## src/rtl/usb_serial_cpu_if_pkg.sv

```systemverilog
// Shared constants for the USB serial CPU bridge: register map and bit positions.
package usb_serial_cpu_if_pkg;

    localparam logic [2:0] REG_DATA   = 3'd0;
    localparam logic [2:0] REG_STATUS = 3'd1;
    localparam logic [2:0] REG_CTRL   = 3'd2;
    localparam logic [2:0] REG_RXCNT  = 3'd3;
    localparam logic [2:0] REG_TXFREE = 3'd4;

    localparam int unsigned STAT_RX_NE    = 0;
    localparam int unsigned STAT_TX_NF    = 1;
    localparam int unsigned STAT_TX_EMPTY = 2;
    localparam int unsigned STAT_RX_OVF   = 3;
    localparam int unsigned STAT_TX_OVF   = 4;

    localparam int unsigned CTRL_RX_IE = 0;
    localparam int unsigned CTRL_TX_IE = 1;

endpackage

```

## src/rtl/sync_fifo.sv

```systemverilog
// Byte-wide first-word-fall-through FIFO; push/pop are qualified internally so a push
// into a full FIFO succeeds when a pop happens in the same cycle.
module sync_fifo #(
    parameter int unsigned DEPTH_LOG2 = 4
) (
    input  logic                  clk,
    input  logic                  rst,
    input  logic                  wr_en,
    input  logic [7:0]            wr_data,
    input  logic                  rd_en,
    output logic [7:0]            rd_data,
    output logic                  full,
    output logic                  empty,
    output logic [DEPTH_LOG2:0]   count
);

    localparam int unsigned DEPTH = 1 << DEPTH_LOG2;
    localparam int unsigned CW    = DEPTH_LOG2 + 1;

    logic [7:0]            mem_q [DEPTH];
    logic [DEPTH_LOG2-1:0] wr_ptr_q, rd_ptr_q;
    logic [CW-1:0]         count_q, count_d;
    logic                  do_push, do_pop;

    assign empty   = (count_q == '0);
    assign full    = (count_q == CW'(DEPTH));
    assign do_pop  = rd_en & ~empty;
    assign do_push = wr_en & (~full | do_pop);
    assign rd_data = mem_q[rd_ptr_q];
    assign count   = count_q;

    always_comb begin
        count_d = count_q;
        unique case ({do_push, do_pop})
            2'b10:   count_d = count_q + CW'(1);
            2'b01:   count_d = count_q - CW'(1);
            default: count_d = count_q;
        endcase
    end

    always_ff @(posedge clk or negedge rst) begin
        if (!rst) begin
            wr_ptr_q <= '0;
            rd_ptr_q <= '0;
            count_q  <= '0;
        end else begin
            if (do_push) wr_ptr_q <= wr_ptr_q + DEPTH_LOG2'(1);
            if (do_pop)  rd_ptr_q <= rd_ptr_q + DEPTH_LOG2'(1);
            count_q <= count_d;
        end
    end

    // Storage needs no reset; the pointers define what is valid.
    always_ff @(posedge clk) begin
        if (do_push) mem_q[wr_ptr_q] <= wr_data;
    end

endmodule

```

## src/rtl/usb_serial_cpu_if.sv

```systemverilog
// 6502-side register bridge to the USB UART byte pipes: TX/RX FIFOs, status/control
// registers, sticky overflow flags and a level interrupt.
module usb_serial_cpu_if
    import usb_serial_cpu_if_pkg::*;
#(
    parameter int unsigned DEPTH_LOG2 = 4
) (
    input  logic       clk,
    input  logic       rst,
    input  logic       cs,
    input  logic       we,
    input  logic [2:0] addr,
    input  logic [7:0] din,
    output logic [7:0] dout,
    output logic [7:0] tx_data,
    output logic       tx_valid,
    input  logic       tx_ready,
    input  logic [7:0] rx_data,
    input  logic       rx_valid,
    output logic       rx_ready,
    output logic       irq
);

    localparam int unsigned CW = DEPTH_LOG2 + 1;

    logic          rd_acc, wr_acc;
    logic          tx_push, tx_pop, rx_pop;
    logic          tx_full, tx_empty, rx_full, rx_empty;
    logic [CW-1:0] tx_count, rx_count, tx_free;
    logic [7:0]    rx_head;
    logic [7:0]    status, rd_val;
    logic [7:0]    dout_q;
    logic [1:0]    ctrl_q;
    logic          rx_ovf_q, rx_ovf_d, tx_ovf_q, tx_ovf_d;
    logic          irq_q;

    assign rd_acc  = cs & ~we;
    assign wr_acc  = cs & we;
    assign tx_push = wr_acc & (addr == REG_DATA);
    assign rx_pop  = rd_acc & (addr == REG_DATA);

    assign tx_valid = ~tx_empty;
    assign tx_pop   = tx_valid & tx_ready;
    // A CPU pop frees a slot this cycle, so a full RX FIFO can still take a byte.
    assign rx_ready = ~rx_full | rx_pop;

    sync_fifo #(.DEPTH_LOG2(DEPTH_LOG2)) u_tx_fifo (
        .clk     (clk),
        .rst     (rst),
        .wr_en   (tx_push),
        .wr_data (din),
        .rd_en   (tx_ready),
        .rd_data (tx_data),
        .full    (tx_full),
        .empty   (tx_empty),
        .count   (tx_count)
    );

    sync_fifo #(.DEPTH_LOG2(DEPTH_LOG2)) u_rx_fifo (
        .clk     (clk),
        .rst     (rst),
        .wr_en   (rx_valid),
        .wr_data (rx_data),
        .rd_en   (rx_pop),
        .rd_data (rx_head),
        .full    (rx_full),
        .empty   (rx_empty),
        .count   (rx_count)
    );

    assign tx_free = CW'(1 << DEPTH_LOG2) - tx_count;

    // Set events win over a same-cycle write-1-to-clear.
    always_comb begin
        rx_ovf_d = rx_ovf_q;
        tx_ovf_d = tx_ovf_q;
        if (wr_acc && addr == REG_STATUS) begin
            if (din[STAT_RX_OVF]) rx_ovf_d = 1'b0;
            if (din[STAT_TX_OVF]) tx_ovf_d = 1'b0;
        end
        if (rx_valid && !rx_ready)          rx_ovf_d = 1'b1;
        if (tx_push && tx_full && !tx_pop)  tx_ovf_d = 1'b1;
    end

    always_comb begin
        status                = '0;
        status[STAT_RX_NE]    = ~rx_empty;
        status[STAT_TX_NF]    = ~tx_full;
        status[STAT_TX_EMPTY] = tx_empty;
        status[STAT_RX_OVF]   = rx_ovf_q;
        status[STAT_TX_OVF]   = tx_ovf_q;
    end

    always_comb begin
        rd_val = 8'h00;
        case (addr)
            REG_DATA:   rd_val = rx_empty ? 8'h00 : rx_head;
            REG_STATUS: rd_val = status;
            REG_CTRL:   rd_val = {6'b0, ctrl_q};
            REG_RXCNT:  rd_val = 8'(rx_count);
            REG_TXFREE: rd_val = 8'(tx_free);
            default:    rd_val = 8'h00;
        endcase
    end

    always_ff @(posedge clk or negedge rst) begin
        if (!rst) begin
            dout_q   <= 8'h00;
            ctrl_q   <= 2'b00;
            rx_ovf_q <= 1'b0;
            tx_ovf_q <= 1'b0;
            irq_q    <= 1'b0;
        end else begin
            if (rd_acc) dout_q <= rd_val;
            if (wr_acc && addr == REG_CTRL) ctrl_q <= din[1:0];
            rx_ovf_q <= rx_ovf_d;
            tx_ovf_q <= tx_ovf_d;
            irq_q    <= (ctrl_q[CTRL_RX_IE] & ~rx_empty) | (ctrl_q[CTRL_TX_IE] & tx_empty);
        end
    end

    assign dout = dout_q;
    assign irq  = irq_q;

endmodule

```

## config.mk

```make
export PLATFORM = asap7
export DESIGN_NAME = usb_serial_cpu_if
export DESIGN_NICKNAME = d
export VERILOG_FILES = /design/src/rtl/usb_serial_cpu_if_pkg.sv /design/src/rtl/sync_fifo.sv /design/src/rtl/usb_serial_cpu_if.sv
export SDC_FILE = /design/constraint.sdc
export NUM_CORES = 1
export LEC_CHECK = 0
export BUFFER_PORTS_ARGS = -buffer_cell BUFx2_ASAP7_75t_R
export CORE_MARGIN = 2.5
export CORE_UTILIZATION = 45
export CORNER = TC
export DETAILED_ROUTE_END_ITERATION = 10
export SYNTH_ARGS = -nofsm -noshare
export SYNTH_HDL_FRONTEND = slang
export SYNTH_SLANG_ARGS = --single-unit
export TNS_END_PERCENT = 20
```

## constraint.sdc

```tcl
# times in ps, capacitances in fF
create_clock -name clk -period 450 [get_ports clk]
set_input_delay 90 -clock clk [delete_from_list [all_inputs] [get_ports clk]]
set_output_delay 90 -clock clk [all_outputs]
set_load 5 [all_outputs]
```

### After elaboration in Yosys (flattened, before gate mapping)

Memories as Yosys holds them, arrays and structs flattened.
Index checks and enable logic that the tools add are counted.

| word-level totals | value |
|---|---|
| memories kept | 2 |
| memory bits (writable) | 256 |
| register bits | 39 |
| input port bits | 25 |
| word-level logic and storage cells | 83 |

| cells by class | value |
|---|---|
| $add $sub $neg | 9 |
| reduce and logical (&&, ||, !) cells | 18 |
| bitwise operators | 19 |
| equal/unequal tests | 10 |
| mux-type cells | 14 |

Memory list:

| name | words | width | rd ports | clocked after Yosys merged registers in | wr ports | RTL line | RTL |
|---|---|---|---|---|---|---|---|
| u_rx_fifo.mem_q | 16 | 8 | 1 | 0 | 1 | sync_fifo.sv:20 | `logic [7:0] mem_q [DEPTH];` |
| u_tx_fifo.mem_q | 16 | 8 | 1 | 0 | 1 | sync_fifo.sv:20 |  |

Operators with widths:

| operator | count |
|---|---|
| 8-bit one-hot mux with 5 select lines | 1 |
| 5-bit one-hot mux with 2 select lines | 2 |
| 4-bit by 1-bit adder with 4-bit output, second input constant | 4 |
| 2-bit nonzero test | 6 |
| 5-bit by 1-bit adder with 5-bit output, second input constant | 2 |
| 1-bit bitwise AND | 10 |
| 5-bit equality test, second input constant | 2 |
| 5-bit zero test | 2 |
| 1-bit 2-to-1 mux | 10 |
| 5-bit by 1-bit subtractor with 5-bit output, second input constant | 2 |
| 8-bit 2-to-1 mux | 1 |
| 3-bit by 2-bit equality test with 1-bit output, second input constant | 2 |
| 1-bit logical AND | 5 |
| 1-bit NOT | 5 |
| 5-bit subtractor, first input constant | 1 |
| 2-bit by 1-bit equality test with 1-bit output, second input constant | 2 |
| 2-bit equality test, second input constant | 2 |
| 1-bit bitwise OR | 4 |
| 2-bit AND reduction | 2 |
| 3-bit by 1-bit equality test with 1-bit output, second input constant | 1 |
| 3-bit equality test, second input constant | 1 |
| 3-bit zero test | 1 |
| 1-bit zero test | 2 |

### Depth between registers and ports, before layout

Gate-level depths: netlist (run 1).

| logic depth | value |
|---|---|
| depth in word-level cells | 8 |
| mapped depth | 12 |

### Cells and area by module

Synthesis (run 1) repeated with hierarchy kept, for this count alone.

| unflattened totals | value |
|---|---|
| cells, all modules | 1661 |
| area, all modules | 211.716 sq um |

Modules (own cells, without submodules):

| module | instances | area an instance (sq um) | cells an instance | seq. area each (sq um) |
|---|---|---|---|---|
| sync_fifo | 2 | 99.611 | 782 | 42.253 |
| usb_serial_cpu_if | 1 | 12.495 | 97 | 4.928 |

### Least setup slack after synthesis (run 1)

Ideal clock, no wire load.

| timing path | value |
|---|---|
| kind | input to register |
| start | in addr[2] |
| end | reg u_rx_fifo.count_q[3], in the netlist u_rx_fifo.count[3] |
| library setup time | 8.7 ps |
| setup slack | 30.2 ps |
| arrival | 411.2 ps |
| data required time | 441.3 ps |
| cell stages on the path | 12 |
| cells stage by stage | BUFx6f -> OR3x2 -> OR4x1 -> BUFx2 -> NOR2x2 -> FAx1 -> INVx1 -> FAx1 -> INVx1 -> AND2x2 -> AO32x1 -> XNOR2x2 |

| on the way | value |
|---|---|
| longest elaborated chain between the ends | 7 |
| elaborated cells on any way between the ends | 9 |

RTL lines:

| item | RTL line | RTL |
|---|---|---|
| start: declaration | usb_serial_cpu_if.sv:12 | `input logic [2:0] addr,` |
| 3-bit zero test * | usb_serial_cpu_if.sv:40 | `assign rx_pop = rd_acc & (addr == REG_DATA);` |
| 1-bit bitwise AND * | usb_serial_cpu_if.sv:40 |  |
| 1-bit bitwise AND * | sync_fifo.sv:27 | `assign do_pop = rd_en & ~empty;` |
| 1-bit bitwise OR | sync_fifo.sv:28 | `assign do_push = wr_en & (~full \| do_pop);` |
| 1-bit bitwise AND | sync_fifo.sv:28 |  |
| 2-bit by 1-bit equality test with 1-bit output or 2-bit equality test (tied branches) | sync_fifo.sv:34 | `unique case ({do_push, do_pop})` |
| 5-bit one-hot mux with 2 select lines or 2-bit nonzero test (tied branches) | - |  |
| end signal: assignment | sync_fifo.sv:49 | `count_q <= count_d;` |
| end: declaration | sync_fifo.sv:22 | `logic [CW-1:0] count_q, count_d;` |

Mark *: on every way between the ends. The rest lies on a longest branch, timed or not.
A chain may end at the register's enable or synchronous reset.

### Final worst setup path (run 1)

| timing path | value |
|---|---|
| start | reg u_tx_fifo.rd_ptr_q[0] |
| end | out tx_data[5] |

| on the way | value |
|---|---|
| longest elaborated chain between the ends | 1 |

RTL lines:

| item | RTL line | RTL |
|---|---|---|
| start: declaration | sync_fifo.sv:21 | `logic [DEPTH_LOG2-1:0] wr_ptr_q, rd_ptr_q;` |
| start signal: assignment | sync_fifo.sv:48 | `if (do_pop) rd_ptr_q <= rd_ptr_q + DEPTH_LOG2'(1);` |
| memory read 16 x 8 bit | - |  |
| end: declaration | usb_serial_cpu_if.sv:15 | `output logic [7:0] tx_data,` |

No other way between the ends.

==> metrics.md, run 1 <==
| Metric | Value |
|---|---|
| Grt ovf | `0` |
| Core Rows | `80` |
| Routed wire length | `approximately 4400 microns` |
| Ranking of synthesized cells by instance count | `NAND2x1, OA21x2, DFFHQNx1, INVx1, OA211x2` |
| Initial Util | `45.7%` |
| MaxCap Viol Count | `0` |
| Peak Freq | `about 2200 MHz` |
| Post-DRT Antenna Nets | `0` |
| Vias post-DR | `roughly 14,000` |
| Antenna diodes | `0` |
| Largest cells by area after synthesis | `DFFHQNx1, NAND2x1, OA21x2` |
| R2r worst-path depth | `10` |
| Post-synth top area cell | `DFFHQNx1` |
| Hold Buf Count CTS | `0` |
| Crit end category | `primary output` |
| Initial DRT Pass Iterations | `4` |
| Failing checks | `negative setup slack` |
| Root Buffer | `BUFx8` |
| Crit path largest cell delay | `63 ps` |
| Initial drt markers | `roughly 250` |
| Synth async-reset ratio | `a little over an eighth` |
| Setup WS post-layout | `-8.36 ps` |
| Sequential share of the synthesized area | `between 40% and 50%` |
| CP max FO | `9` |
| Nets@finish | `approximately 1,700` |
| Synth warn | `1` |
| Power per cell area | `roughly 16,000 mW/mm^2` |
| Cell Area, Synth | `between 200 and 250 sq um` |
| Final setup viols | `8` |
| Post-Syn Area per Cell | `about 0.13 sq um` |
| Yosys cell types | `39` |
| Worst-Skew Late Latency | `88 ps` |
| Worst min path class | `in2async` |
| Data required, critical path | `roughly 360 ps` |
| Die X | `26.8 microns` |
| All-layer global routing usage | `7.08%` |
| H-tree depth | `1` |
| Ys flop type | `DFFHQNx1` |
| M4 WL | `approximately 230 microns` |
| Placer's final routability congestion estimate | `about 0.57` |
| CORE AREA | `470 sq um` |
| M3 WL | `around 2200 microns` |
| Vias in the first global route | `between 10,000 and 15,000` |
| Final Hold Fails | `0` |
| CTS clk-pin slew, worst paths | `around 17 ps` |
| Crit-path slowest cell | `DFFASRHQNx1` |
| Largest net degree at the start of global routing | `86` |
| Mapped Cells | `~1,600` |
| Startpoint Class | `register` |
| Post-DP HPWL | `approximately 2800 microns` |
| Worst Setup Path Type | `reg2out` |
| Final min period | `~460 ps` |
| Hold_ws | `approximately 30 ps` |
| Clock Tree Buf Depth | `3` |
| Die height | `around 27 microns` |
| RSZ-0062 raised after global routing | `yes` |
| Data arrival, critical path | `368 ps` |
| DR DRC count | `0` |
| CTS tree | `built` |
| LEAKAGE | `approximately 190 nW` |
| Final Cycle Share | `102%` |
| Worst Tran Pin Value | `roughly 230 ps` |
| Worst VDD drop | `6.64 mV` |
| CP Launch Point | `u_tx_fifo.rd_ptr_q[0]` |
| I/O pin count | `44` |
| R2r endpoint | `u_rx_fifo.count[3]` |
| Status | `finished with violations` |
| Area Overhead vs Synth | `4.86%` |
| Vias per cell | `roughly 7.7` |
| Max Slew Vio Count | `0` |
| Die area | `~700 sq um` |
| DR WL/cell | `about 2.4 microns` |
| Launch point of the worst reg-to-reg path | `u_rx_fifo.count[2]` |
| DRT M2 WL | `approximately 1900 microns` |
| R2R Setup Slk | `just under 50 ps` |
| Synth top area share | `about a third` |
| Delay-heaviest family, CP | `compound AO/OA/AOI/OAI gates` |
| Share of cells above drive strength 1 | `34.8%` |
| Pre-CTS setup slack | `between 20 and 30 ps` |
| Synth Register Bits | `just under 300` |
| Most used cell, CP | `OA211x2` |
| CTS Buf Count | `18` |
| Count leader, synth | `NAND2x1` |
| Worst path bufs/invs | `3` |
| First-pass GRT wire length | `slightly below 7000 microns` |
| IO buf count | `43` |
| Sink Count | `295` |
| CP cell instances | `BUFx6f, BUFx16f, NAND2x1, OA211x2, OR3x1, OA211x2, AO21x1, BUFx2` |
| Final clock skew | `~8.0 ps` |
| Max_slew headroom | `26.9%` |
worst max-delay path by stage:
stage | to | slack [ps] | cells after the start
after floorplan | u_rx_fifo.count[3] | 30 | 12
after global placement | u_rx_fifo.count[3] | 31 | 11
after detailed placement | u_rx_fifo.count[3] | 26 | 11
after CTS | tx_data[1] | -11 | 8
after global routing | tx_data[2] | -22 | 8
final | tx_data[5] | -8 | 8
metrics by stage:
stage,util [%],area (sq um),total power [mW],instances,TNS [ps]
after floorplan,-,216,2.82,1666,0
after global placement,45.8,216,2.98,1772,0
after detailed placement,45.8,216,2.99,1772,0
after CTS,47.9,225,3.64,1813,-64.9
after global routing,47.9,225,3.75,1814,-152
final,47.9,225,3.63,1814,-45.2
placed cells by master (no fill, tap or decap), drive strengths merged:
master     synthesis  final
NAND2            372    372
OA21             264    264
DFFHQN           256    256
INV              156    162
OA211            114    114
BUF              127    108
AO21              54     54
OR3               43     43
DFFASRHQN         39     39
TIEHI              1     39
OAI21             28     28
XNOR2             22     22
NOR2              20     20
OR2               17     17
AND3              17     17
AO211             17     17
OR4               16     16
AND2              13     13
AND4               9      9
AOI211             7      7
OR5                7      7
AO221              6      6
AOI21              5      5
OA33               4      4
FA                 3      3
AND5               3      3
OAI22              2      2
AO32               2      2
NOR3               1      1
XOR2               1      1
NAND3              1      1
OA22               1      1
CKINVDC            0      1
state kept, by name, summed over array words and instances (netlist names):
name	flops
u_rx_fifo.mem_q	128
u_tx_fifo.mem_q	128
dout	8
u_rx_fifo.count	5
u_tx_fifo.count	5
u_rx_fifo.rd_ptr_q	4
u_rx_fifo.wr_ptr_q	4
u_tx_fifo.rd_ptr_q	4
u_tx_fifo.wr_ptr_q	4
ctrl_q	2
irq	1
rx_ovf_q	1
tx_ovf_q	1
metal layers:
layer  vias up  track usage [%]  part of all wire, %
M1        5409                -                    -
M2        7911             17.1                   43
M3         484             14.7                   50
M4          77             1.20                  5.3
M5           0             1.16                  2.2
M6           0                0                    0
M7           -                0                    0
cell type report:
| cell class | count | area (sq um) |
|---|---|---|
| Sequential cell | 295 | 89.4 |
| Tap cell | 160 | 4.67 |
| Multi-Input combinational cell | 1049 | 107 |
| Fill cell | 2370 | 245 |
| Clock inverter | 7 | 0.787 |
| Tie cell | 39 | 1.71 |
| Timing Repair Buffer | 84 | 8.16 |
| Clock buffer | 24 | 6.56 |
| Inverter | 156 | 6.87 |
cell families (layout without fill, tap and decap cells):
kind of cell	after synthesis	count (layout)	share of synthesized area, %
fa+ha+maj	3	3	0.285
simple gates	519	519	21.6
compound gates	504	504	26.1
other cells	1	39	0.0204
xor+xnor	23	23	1.72
buf+inv	283	271	8.54
flops	295	295	41.7
where the power goes:
| group | total, mW | internal, mW | switching, mW | leakage [nW] |
|---|---|---|---|---|
| logic | 1.59 | 0.855 | 0.732 | 116 |
| clock network | 0.596 | 0.313 | 0.282 | 10.8 |
| registers | 1.45 | 1.23 | 0.218 | 63.5 |
what timing repair did:
action	CTS	global route
pin swaps	0	1
gates resized for setup	30	1
endpoints found under the setup margin	8	8
setup buffers	5	0
gates cloned	5	1
Note: power is estimated with default switching activity, not from simulation.
==> inputs of run 2 (changes only) <==
Settings changed: SKIP_LAST_GASP set to 1, SYNTH_HIERARCHICAL set to 1, SYNTH_MINIMUM_KEEP_SIZE set to 0.
==> run 2 against run 1 <==
  * The flow still finishes with violations (negative setup slack)
  * Routed wire length rose by 13%
  * Non-clock buffer count up 37
  * Critical endpoint is now tx_data[0]
  * Total power up 9.3%
==> metrics.md, run 2 <==
| Metric | Value |
|---|---|
| Vias post-DR | `around 15,000` |
| Placed cells | `between 1,500 and 2,000` |
| Final Non-Filler Cells | `around 1,900` |
| Largest cells by area after synthesis | `DFFHQNx1, AO21x1, OA211x2` |
| Sink Count | `between 200 and 300` |
| Ranking of synthesized cells by instance count | `AO21x1, DFFHQNx1, INVx1, NAND2x1, AND3x1` |
| I/O pin count | `44` |
| Count leader, synth | `AO21x1` |
| Clock Tree Buf Depth | `3` |
| CP max FO | `16` |
| Hold_ws | `between 20 and 30 ps` |
| Max_slew headroom | `a little over two fifths` |
| LEAKAGE | `just under 200 nW` |
| Die area | `approximately 710 sq um` |
| DRT M2 WL | `2190 microns` |
| Sequential share of the synthesized area | `approximately 42%` |
| Peak Freq | `2170 MHz` |
| Worst Setup Path Type | `reg2out` |
| Synth top area share | `a little over a third` |
| Initial Util | `46.0%` |
| Yosys cell types | `36` |
| Die height | `approximately 27 microns` |
| Post-DRT Antenna Nets | `0` |
| Routed wire length | `4980 microns` |
| Largest net degree at the start of global routing | `41` |
| Initial drt markers | `between 400 and 500` |
| M3 WL | `between 2000 and 2500 microns` |
| Final Hold Fails | `0` |
| Status | `finished with violations` |
| Most common cell after layout, fill and taps aside | `AO21x1` |
| Die X | `26.7 microns` |
| Mapped Cells | `approximately 1,700` |
| R2R Setup Slk | `roughly 67 ps` |
| Antenna diodes | `0` |
| IO buf count | `between 40 and 50` |
| Failing checks | `negative setup slack` |
| Vias per cell | `7.99` |
| Synth async-reset ratio | `between 10% and 20%` |
| M4 WL | `458 microns` |
| Most frequent cells in the layout | `AO21x1, DFFHQNx1, INVx1` |
| Vias in the first global route | `around 13,000` |
| Final Cycle Share | `102%` |
| DR DRC count | `0` |
| Worst min path class | `in2async` |
| Post-Syn Area per Cell | `~0.13 sq um` |
| Crit end category | `primary output` |
| Startpoint Class | `register` |
| Root Buffer | `BUFx8` |
| Data arrival, critical path | `370 ps` |
| MaxCap Viol Count | `0` |
| Final min period | `roughly 460 ps` |
| Max Slew Vio Count | `0` |
| H-tree depth | `1` |
| Grt ovf | `0` |
| CORE AREA | `between 400 and 500 sq um` |
| Setup WS post-layout | `-9.99 ps` |
| CTS Buf Count | `18` |
| Post-synth top area cell | `DFFHQNx1` |
| DR WL/cell | `roughly 2.6 microns` |
| Nets@finish | `around 1,700` |
| Power per cell area | `17,200 mW/mm^2` |
| Worst-Skew Late Latency | `a little under 90 ps` |
| Setup_tns | `-64.9 ps` |
| Core Rows | `roughly 80` |
| Share of cells above drive strength 1 | `between 20% and 30%` |
| Initial DRT Pass Iterations | `4` |
| Cell Area, Synth | `about 210 sq um` |
| Post-DP HPWL | `about 3200 microns` |
| Highest Signal Layer | `M5` |
| Final clock skew | `~10 ps` |
| Placer's final routability congestion estimate | `0.556` |
| CTS tree | `built` |
| Ys flop type | `DFFHQNx1` |
| Data required, critical path | `360 ps` |
| Synth Register Bits | `slightly below 300` |
| All-layer global routing usage | `under 10%` |
| RSZ-0062 raised after global routing | `yes` |
| CTS clk-pin slew, worst paths | `~18 ps` |
| Synth warn | `34` |
| Area Overhead vs Synth | `8.77%` |
| Worst VDD drop | `roughly 7.0 mV` |
| Final setup viols | `8` |
| Worst Tran Pin Value | `around 180 ps` |
| First-pass GRT wire length | `between 7000 and 8000 microns` |
==> run 2: cell types whose count changed in the layout (fill, tap and decap cells not counted), sizes merged, moves of 11 or more <==
cell / change
AO21: +222
OA211: +14
AOI21: +116
AND3: +126
OR3: -12
AO211: -15
AND2: +11
OA33: +12
OA21: -239
BUF: +41
NAND2: -210
OAI21: -27
INV: +50
==> run 2: timing repair <==
item                                    CTS  global route
gates cloned                              7             0
setup buffers                             3             0
endpoints found under the setup margin    8             8
gates resized for setup                  26             0
hold buffers                              0             0
pin swaps                                 5             0
==> run 2: final cells by class <==
cell class,instances,area [sq um]
sequential,295,89.4
tap,158,4.61
timing repair buffer,121,13.3
clock inverter,4,0.423
inverter,208,9.19
multi-input combinational,1036,104
fill,2349,230
tie,39,1.71
clock buffer,28,7.57
==> run 2: critical path, stage by stage (launching register included) <==
cell         delay (ps)
DFFASRHQNx1          63
BUFx6f               26
BUFx24               28
NAND2x1              11
OA211x2              39
OA33x2               42
OA211x2              41
BUFx6f               22
==> run 2: stage by stage <==
step	util (%)	total power [mW]	instance area (sq um)	worst slack, ps
2_1_floorplan	-	2.95	214	-0.0120
3_3_place_gp	47.6	3.22	219	21.4
3_5_place_dp	47.6	3.23	219	16.1
4_1_cts	50.0	3.97	230	-12.3
5_1_grt	50.0	4.09	230	-21.9
6_report	50.0	3.97	230	-9.99
==> run 2: final timing paths <==
path,start,end,cells after the start
worst min register to register,dout[6],dout[6],1
worst max register to register,u_rx_fifo/count[4],u_rx_fifo/count[3],10
max in group asynchronous,rst,u_tx_fifo/count[2],1
worst min-delay path,rst,u_rx_fifo/wr_ptr_q[1],1
worst max-delay path,u_tx_fifo/rd_ptr_q[0],tx_data[0],7
min in group clk,tx_ready,tx_ovf_q,3
==> run 2: cell families (layout without fill, tap and decap cells) <==
kind of cell / after synthesis / in the layout / synth area share (%)
other: 3 / 39 / 0.0620
flip-flops: 295 / 295 / 42.2
buffers and inverters: 327 / 361 / 8.53
XOR/XNOR: 22 / 22 / 1.67
AO/OA/AOI/OAI: 592 / 592 / 29.4
AND/OR/NAND/NOR: 418 / 418 / 17.7
adder cells (fa/ha/maj): 4 / 4 / 0.386
==> run 2: power by group <==
| part | internal (mW) | switching [mW] |
|---|---|---|
| logic | 0.893 | 0.964 |
| registers | 1.26 | 0.205 |
| clock network | 0.359 | 0.288 |
| total | 2.51 | 1.46 |
==> run 2: routing by layer <==
metal  vias to the layer above  track usage, %
M1                        5761               -
M2                        8376            21.4
M3                         880            15.3
M4                          67            1.71
M5                           0            1.11
M6                           0               0
M7                           -               0
==> inputs of run 3 (changes only) <==
Settings changed: CTS_CLUSTER_SIZE set to 16, MAX_ROUTING_LAYER set to M5, PLACE_DENSITY set to 0.63.
==> run 3 against run 2 <==
  * The flow still finishes with violations (negative setup slack)
  * Maximum frequency rose by 0.36%
  * Combinational power barely moved
  * First-iteration DRC count fell by 13%
  * Clock skew fell by 1.1 ps
  * Global-route usage rose by 2.0 points
  * Core utilization fell by 0.32 points
  * Count of clock-buffer cells in the layout rose by 3
  * Critical endpoint is now tx_data[6]
  * Cell count fell by 0.58%
  * Clock power fell by 3%
  * Cell area fell by 0.64%
==> metrics.md, run 3 (synthesized netlist as in run 2, its figures left out) <==
| Metric | Value |
|---|---|
| CTS tree | `built` |
| Vias per cell | `8.02` |
| Initial Util | `between 40% and 50%` |
| Vias post-DR | `approximately 15,000` |
| I/O pin count | `44` |
| Most frequent cells in the layout | `AO21x1, DFFHQNx1, INVx1` |
| Die area | `roughly 700 sq um` |
| CP cell instances | `BUFx6f, BUFx12f, NAND2x1, OA211x2, OA33x2, OA211x2, BUFx6f` |
| Data required, critical path | `roughly 360 ps` |
| Core Util, Final | `49.7%` |
| Worst VDD drop | `6.23 mV` |
| Area after DPL | `218 sq um` |
| Initial DRT Pass Iterations | `4` |
| Routed wire length | `4810 microns` |
| First-pass GRT wire length | `between 7000 and 8000 microns` |
| Final setup viols | `8` |
| M4 WL | `between 400 and 500 microns` |
| Final Hold Fails | `0` |
| Worst Tran Pin Value | `187 ps` |
| CP max FO | `8` |
| M3 WL | `~2200 microns` |
| DR WL/cell | `2.56 microns` |
| Worst min path class | `in2async` |
| Status | `finished with violations` |
| Nets@finish | `1,741` |
| Tot Pwr | `between 3 and 4 mW` |
| Most common cell after layout, fill and taps aside | `AO21x1` |
| CTS Buf Count | `22` |
| Worst Setup Path Type | `reg2out` |
| MaxCap Viol Count | `0` |
| Final clock skew | `between 8 and 9 ps` |
| Hold_ws | `29.6 ps` |
| Power per cell area | `roughly 17,000 mW/mm^2` |
| Sink Count | `between 200 and 300` |
| Core Rows | `79` |
| CORE AREA | `between 400 and 500 sq um` |
| Worst-Skew Late Latency | `approximately 90 ps` |
| IO buf count | `43` |
| Worst path bufs/invs | `3` |
| Initial drt markers | `around 380` |
| Crit end category | `primary output` |
| H-tree depth | `1` |
| Die X | `approximately 27 microns` |
| Largest net degree at the start of global routing | `53` |
| Setup WS post-layout | `-8.31 ps` |
| Area Overhead vs Synth | `8.07%` |
| LEAKAGE | `193 nW` |
| Max_slew headroom | `a little over two fifths` |
| Delay-heaviest family, CP | `compound AO/OA/AOI/OAI gates` |
| RSZ-0062 raised after global routing | `yes` |
| Final Cycle Share | `102%` |
| Max Slew Vio Count | `0` |
| Final Cell Area | `about 230 sq um` |
| Hold Buf Count CTS | `0` |
| Placer's final routability congestion estimate | `between 0.6 and 0.7` |
| Failing checks | `negative setup slack` |
| DRT M2 WL | `between 2000 and 2500 microns` |
| Share of cells above drive strength 1 | `roughly 22%` |
| Peak Freq | `2180 MHz` |
| Post-DP HPWL | `3090 microns` |
| Clock Tree Buf Depth | `3` |
| Data arrival, critical path | `about 370 ps` |
| Post-DRT Antenna Nets | `0` |
| R2r worst-path depth | `10` |
| Crit-path slowest cell | `DFFASRHQNx1` |
| DR DRC count | `0` |
| Antenna diodes | `0` |
| All-layer global routing usage | `between 10 and 15%` |
| Startpoint Class | `register` |
| Setup_tns | `-49.1 ps` |
| Levels on crit path | `7` |
| CTS clk-pin slew, worst paths | `around 15 ps` |
| Crit path largest cell delay | `63 ps` |
| Die height | `26.7 microns` |
| Root Buffer | `BUFx8` |
| Grt ovf | `0` |
| Final min period | `458 ps` |
| Vias in the first global route | `13,100` |
run 3: layer usage:
| layer | track usage (%) | vias to the layer above | part of all wire, % |
|---|---|---|---|
| M3 | 14.7 | 790 | 46 |
| M6 | - | 0 | 0 |
| M1 | - | 5742 | - |
| M4 | 1.43 | 66 | 8.5 |
| M7 | - | - | 0 |
| M5 | 1.10 | 0 | 1.8 |
| M2 | 20.5 | 8472 | 44 |
run 3: final timing paths:
| kind | endpoint | slack, ps | from |
|---|---|---|---|
| worst max register to register | u_rx_fifo/count[3] | 64 | u_rx_fifo/count[4] |
| max in group asynchronous | u_tx_fifo/rd_ptr_q[1] | 377 | rst |
| worst min-delay path | u_rx_fifo/count[4] | 30 | rst |
| min in group clk | tx_ovf_q | 37 | tx_ready |
| worst max-delay path | tx_data[6] | -8 | u_tx_fifo/rd_ptr_q[0] |
| worst min register to register | dout[5] | 61 | dout[5] |
run 3: power by group:
group	switching [mW]	total, mW	internal [mW]
logic	0.958	1.83	0.877
clock network	0.284	0.629	0.345
registers	0.200	1.46	1.26
run 3: what timing repair did:
item	4_1_cts	5_1_grt
gates cloned	7	0
pin swaps	6	5
hold endpoints to repair	0	0
endpoints found under the setup margin	8	8
gates resized for setup	51	1
setup buffers	4	0
run 3: cell type report:
| type | count | area, sq um |
|---|---|---|
| timing repair buffer | 110 | 11.8 |
| inverter | 208 | 9.23 |
| tie | 39 | 1.71 |
| clock buffer | 31 | 7.52 |
| sequential | 295 | 89.4 |
| multi-input combinational | 1036 | 104 |
| tap | 158 | 4.61 |
| fill | 2342 | 232 |
| clock inverter | 1 | 0.350 |
run 3: per-stage QoR:
stage | setup WS (ps) | instances
2_1_floorplan | -0.0120 | 1697
3_3_place_gp | 12.4 | 1835
3_5_place_dp | 9.09 | 1835
4_1_cts | -6.17 | 1878
5_1_grt | -17.3 | 1878
6_report | -8.31 | 1878
run 3: worst reg2reg max path: stages (launching register included):
cell	delay, ps
DFFASRHQNx1	79
AND5x1	51
OR3x1	25
INVx2	15
FAx1	33
INVx1	23
FAx1	31
INVx1	25
OR4x1	39
AND4x1	20
XNOR2x2	29
